===== src/rtl/conv_psum_accum.sv =====
// Partial-sum accumulator placed behind the low-bit conv core.
// It sums per-lane signed partials over a configurable number of beats,
// saturating on overflow, and hands each group's final vector downstream.
//
// Handshakes: a transfer happens on a cycle where valid && ready are both high.
// valid never depends on ready. in_ready follows out_ready combinationally while
// a result is held, so a new group can start on the same cycle the old one drains.
module conv_psum_accum #(
  parameter int OC2_LANES = 16,
  parameter int ACC_W     = 32,
  parameter int CNT_W     = 16
) (
  input  logic                                clk,
  input  logic                                rst_n,
  input  logic                                soft_clear,
  input  logic [CNT_W-1:0]                    cfg_num_beats,
  input  logic                                in_valid,
  output logic                                in_ready,
  input  logic [OC2_LANES-1:0][ACC_W-1:0]     in_partial,
  output logic                                out_valid,
  input  logic                                out_ready,
  output logic [OC2_LANES-1:0][ACC_W-1:0]     out_acc,
  output logic [OC2_LANES-1:0]                out_sat,
  output logic                                busy,
  output logic                                dbg_state
);

  typedef enum logic {
    ST_ACC  = 1'b0,
    ST_HOLD = 1'b1
  } state_t;

  state_t                             state_q, state_d;
  logic [CNT_W-1:0]                   count_q;
  logic [CNT_W-1:0]                   target_q;
  logic [CNT_W-1:0]                   cfg_eff;
  logic [CNT_W-1:0]                   tgt_now;
  logic [CNT_W:0]                     count_inc;
  logic                               accept;
  logic                               first;
  logic                               last;
  logic [OC2_LANES-1:0][ACC_W-1:0]    acc_q, acc_d;
  logic [OC2_LANES-1:0]               sat_q, sat_d;

  // Returns {overflow_flag, clamped_sum} for a signed ACC_W-bit addition.
  function automatic logic [ACC_W:0] sat_add(input logic [ACC_W-1:0] a,
                                             input logic [ACC_W-1:0] b);
    logic [ACC_W:0] sum;
    sum = {a[ACC_W-1], a} + {b[ACC_W-1], b};
    if (sum[ACC_W] != sum[ACC_W-1]) begin
      if (sum[ACC_W]) sat_add = {1'b1, 1'b1, {(ACC_W-1){1'b0}}};
      else            sat_add = {1'b1, 1'b0, {(ACC_W-1){1'b1}}};
    end else begin
      sat_add = {1'b0, sum[ACC_W-1:0]};
    end
  endfunction

  // A programmed beat count of zero behaves like a one-beat group.
  assign cfg_eff   = (cfg_num_beats == '0) ? {{(CNT_W-1){1'b0}}, 1'b1} : cfg_num_beats;
  assign first     = (count_q == '0);
  assign tgt_now   = first ? cfg_eff : target_q;
  assign count_inc = {1'b0, count_q} + {{CNT_W{1'b0}}, 1'b1};

  assign in_ready  = !soft_clear && ((state_q == ST_ACC) || out_ready);
  assign accept    = in_valid && in_ready;
  assign last      = accept && (count_inc == {1'b0, tgt_now});

  assign out_valid = (state_q == ST_HOLD);
  assign busy      = (count_q != '0) || (state_q == ST_HOLD);
  assign dbg_state = state_q;

  // Per-lane next accumulator: the first beat loads the partial directly, later beats saturate-add.
  always_comb begin
    acc_d = acc_q;
    sat_d = sat_q;
    for (int l = 0; l < OC2_LANES; l++) begin
      if (first) begin
        acc_d[l] = in_partial[l];
        sat_d[l] = 1'b0;
      end else begin
        {sat_d[l], acc_d[l]} = sat_add(acc_q[l], in_partial[l]);
        sat_d[l] = sat_d[l] | sat_q[l];
      end
    end
  end

  // FSM state register.
  always_ff @(posedge clk or negedge rst_n) begin
    if (!rst_n) state_q <= ST_ACC;
    else        state_q <= state_d;
  end

  // FSM next state: abort wins, then group completion, then drain of a held result.
  always_comb begin
    state_d = state_q;
    if (soft_clear)                             state_d = ST_ACC;
    else if (last)                              state_d = ST_HOLD;
    else if ((state_q == ST_HOLD) && out_ready) state_d = ST_ACC;
  end

  // Beat counter, working accumulators and the output holding register.
  always_ff @(posedge clk or negedge rst_n) begin
    if (!rst_n) begin
      count_q  <= '0;
      target_q <= '0;
      acc_q    <= '0;
      sat_q    <= '0;
      out_acc  <= '0;
      out_sat  <= '0;
    end else if (soft_clear) begin
      count_q  <= '0;
      out_sat  <= '0;
    end else if (accept) begin
      acc_q <= acc_d;
      sat_q <= sat_d;
      if (first) target_q <= cfg_eff;
      if (last) begin
        count_q <= '0;
        out_acc <= acc_d;
        out_sat <= sat_d;
      end else begin
        count_q <= count_inc[CNT_W-1:0];
      end
    end
  end

endmodule

===== config.mk =====
export PLATFORM = asap7
export DESIGN_NAME = conv_psum_accum
export DESIGN_NICKNAME = d
export VERILOG_FILES = /design/src/rtl/conv_psum_accum.sv
export SDC_FILE = /design/constraint.sdc
export NUM_CORES = 2
export LEC_CHECK = 0
export BUFFER_PORTS_ARGS = -buffer_cell BUFx2_ASAP7_75t_R
export CORE_MARGIN = 2
export CORE_UTILIZATION = 61
export CORNER = TC
export CTS_CLUSTER_DIAMETER = 10
export CTS_CLUSTER_SIZE = 16
export DETAILED_ROUTE_END_ITERATION = 12
export PLACE_DENSITY_LB_ADDON = 0.25
export SLEW_MARGIN = 15
export SYNTH_ARGS = -nofsm -noshare
export SYNTH_HDL_FRONTEND = slang
export SYNTH_SLANG_ARGS = --single-unit
export TNS_END_PERCENT = 30

===== constraint.sdc =====
# times in ps, capacitances in fF
create_clock -name clk -period 950 [get_ports clk]
set_input_delay 190 -clock clk [delete_from_list [all_inputs] [get_ports clk]]
set_output_delay 190 -clock clk [all_outputs]
set_load 5 [all_outputs]

==> flow_summary_export.csv <==
group,metric,value,unit
status,run_status,"complete, but fails checks",
status,violated_checks,"max-slew violations",
sta,final_min_period_over_clock_period,0.878,
flow_run,max_cap_violations,0,
synth,postSynthRegisterBits,1089,
global_route,first_pass_grt_wire_length,57600,um
cells_and_area,area_of_the_multi_input_gates,851,sq um
synth,yosys.area_share.xor_xnor,0.0900,
floorplanning,placeableCoreArea,2240,sq um
cells_and_area,antenna_cells,0,
detailed_routing,m3_length,18400,um
synth,synth.most_common_cell,"AO21x1",
power_and_ir_drop,highest_ir_drop_seen_on_vdd,0.00341,V
setup_path,regToRegStartpoint,"count_q[0]",
detailed_routing,routed-via-count,113000,
detailed_routing,residual_drc,0,
sta,rsz0062_at_grt,"false",
clock_network,post-cts-setup-buffer-count,0,
clock_network,maximum_level_of_the_cts_h_tree,3,
setup_path,regToRegSetupSlack,128,ps
setup_path,required,1026,ps
sta,setup_viol,0,
detailed_routing,post_drt_wl_per_cell,2.97,um
cells_and_area,layout-area-overhead-vs-synth,10.9,%
placement,place_hpwl,29200,um
clock_network,clk_root_buffer_cell,"BUFx16f",
cells_and_area,area.sequential,413,sq um
floorplanning,die_width,51.4,um
synth,synth_comb_area_leader,"compound AO/OA/AOI/OAI gates",
detailed_routing,routed_wirelength,39300,um
worst_hold_path,hp-class,"reg -> reg",
floorplanning,floorplan.rows,175,
synth,ys_top_cells_by_area,"DFFASRHQNx1 (30%), AO21x1 (11%), XNOR2x2 (8.4%), AND2x2 (5.9%), OA21x2 (5.7%)",
sta,clock.fmax,1200,MHz
synth,ys_warn_count,1,
global_route,grt_pass1_vias,99000,
setup_path,worst_reg_to_reg_path_cell_count,11,
setup_path,r2r_end,"out_acc[235]",
synth,synth_compound_area_frac,0.292,
sta,final_period_demand_of_the_worst_path,834,ps
clock_network,number_of_buffers_on_the_longest_clock_path,3,
setup_path,setup.worst_path.start_class,"primary input",
synth,ys_types,48,
sta,worst-slew-pin-transition,366,ps
clock_network,cts_hold_repair.buffers,0,
floorplanning,i_o_pin_total,1065,
synth,synth_cells,11000,
sta,setup_total_negative_slack,0,ps
clock_network,tritoncts_num_sinks,1089,
cells_and_area,final.fill_count,11800,
detailed_routing,drt-initial-drc-count,3097,
sta,clock-skew-final,14.6,ps
synth,netlist_top_cells_count,"AO21x1 (1,777), INVx1 (1,336), DFFASRHQNx1 (1,089)",
detailed_routing,detail_route.vias_per_cell,8.55,
clock_network,post_cts.resized_instances,0,
synth,cell_area_after_technology_mapping,1370,sq um
synth,synth_seq_area_share,0.301,
clock_network,numCtsBuffers,89,
clock_network,clock_input_transition_at_the_sequential_cells_of_the_worst_setup_and_hold_paths,15,ps
detailed_routing,highest-signal-layer,"M7",
synth,synthesis.area_per_instance,0.125,sq um
floorplanning,dieArea,2640,sq um
detailed_routing,m2_length,11800,um
setup_path,critical_path_class,"in -> reg",
detailed_routing,antenna_left,0,
setup_path,worst_ep_arrival_time,910,ps
synth,async_flop_share,1.00,
global_route,grt_start_max_net_pins,151,
placement,portBuffers,1064,
sta,fin_hold_ws,57.6,ps
setup_path,setup.worst_path.start,"in_partial[36]",
power_and_ir_drop,leakagePower,1180,nW
sta,final-hold-violation-count,0,
sta,final-max-slew-violation-count,67,
synth,netlist.top_cell.by_area,"DFFASRHQNx1",
placement,global_placement_routability_congestion,0.638,
detailed_routing,detailroute.wirelength.m4,6970,um
setup_path,critical_path_end,"out_acc[59]",
clock_network,clkLatencyLatePin,107,ps
cells_and_area,nets,13300,
setup_path,end_kind,"flop",
synth,yosys.area_share.adder,0.0379,
detailed_routing,firstDrtPassIters,5,
setup_path,critical_path_peak_fanout,11,
clock_network,cts_tree,"done",
synth,yosys.area_share.simple,0.200,
global_route,grtUsageTotal,0.170,
synth,yosys_most_used_dff,"DFFASRHQNx1",
floorplanning,floorplan.die.height,51.4,um
cells_and_area,final_layout_size_suffix_gt1_frac,0.385,
floorplanning,starting_utilization_of_the_core_area,0.613,
synth,post-synth-top-area-fraction,0.301,
sta,slew_limit_headroom,-0.143,
global_route,global_route.overflow_total,0,
power_and_ir_drop,power_per_cell_area,7940,nW/um^2
==> power by group <==
part	total, mW	internal, mW	switching [mW]
Sequential	1.97	1.65	0.313
Clock	1.59	1.02	0.576
Combinational	8.52	4.33	4.19
==> worst max-delay path, stage by stage <==
cell and delay (ps):
BUFx2 21, XNOR2x2 41, AND2x2 24, AND2x2 20, OA211x2 38, OA21x2 32, OA211x2 40, AO21x1 31
AO21x1 31, AO21x1 36, AO32x1 36, MAJx2 31, FAx1 128, NAND2x1 89, BUFx3 44, AND3x1 26
OR5x1 23, OA22x2 23
==> how the worst min path moves through the flow <==
stage / start / endpoint / slack [ps] / depth (start not counted)
after floorplan: out_acc[155] / out_acc[155] / 55 / 1
after detailed placement: out_acc[247] / out_acc[247] / 57 / 1
after CTS: out_acc[247] / out_acc[247] / 57 / 1
final: out_acc[247] / out_acc[247] / 58 / 1
after global placement: out_acc[247] / out_acc[247] / 57 / 1
after global routing: out_acc[247] / out_acc[247] / 59 / 1
==> cells by family after synthesis <==
kind of cell	Yosys count
AO/OA/AOI/OAI	3805
XOR/XNOR	770
adder cells (fa/ha/maj)	378
buffers and inverters	1956
flip-flops	1089
other	1
AND/OR/NAND/NOR	3018
==> cell usage in the layout (no fill, tap or decap), drive strengths merged, types with 49 or more instances in the layout <==
| cell type | instances |
|---|---|
| NOR3 | 49 |
| INV | 1356 |
| AO221 | 210 |
| BUF | 1286 |
| OA211 | 315 |
| OA22 | 132 |
| AND3 | 420 |
| AND4 | 135 |
| TIEHI | 1089 |
| AO21 | 1789 |
| OR3 | 175 |
| XOR2 | 49 |
| OAI21 | 143 |
| MAJ | 346 |
| NOR2 | 491 |
| DFFASRHQN | 1089 |
| AO22 | 69 |
| NAND2 | 415 |
| XNOR2 | 721 |
| OR2 | 292 |
| AND2 | 924 |
| AOI21 | 195 |
| AO32 | 58 |
| OA21 | 763 |
==> through the flow <==
step                      instances   util  power, mW  cell area, sq um  setup slack [ps]
after floorplan               12100      -       9.45              1420              99.9
after global placement        13100  0.658       10.2              1470              43.9
after detailed placement      13100  0.658       10.3              1470              26.2
after CTS                     13200  0.678       11.9              1520               122
after global routing          13200  0.680       12.4              1520               103
final                         13200  0.680       12.1              1520               116
==> final cells by class <==
cell class                 count  area share
clock buffer                 111      0.0278
clock inverter                23     0.00228
inverter                    1337      0.0385
multi-input combinational   7971       0.559
sequential                  1089       0.271
tap                          438     0.00839
tie                         1089      0.0313
timing repair buffer        1175      0.0614
==> sequential cells by signal, indices dropped and copies added, names as in the netlist <==
register / cells
acc_q: 512
count_q: 16
dbg_state: 1
out_acc: 512
out_sat: 16
sat_q: 16
target_q: 16
==> per-layer routing <==
metal,GRT usage,vias to the layer above
M6,0,8
M2,0.363,61900
M4,0.0811,1200
M1,-,40000
M3,0.335,9985
M7,0,-
M5,0.0561,34
(Power assumes the default switching activity.)
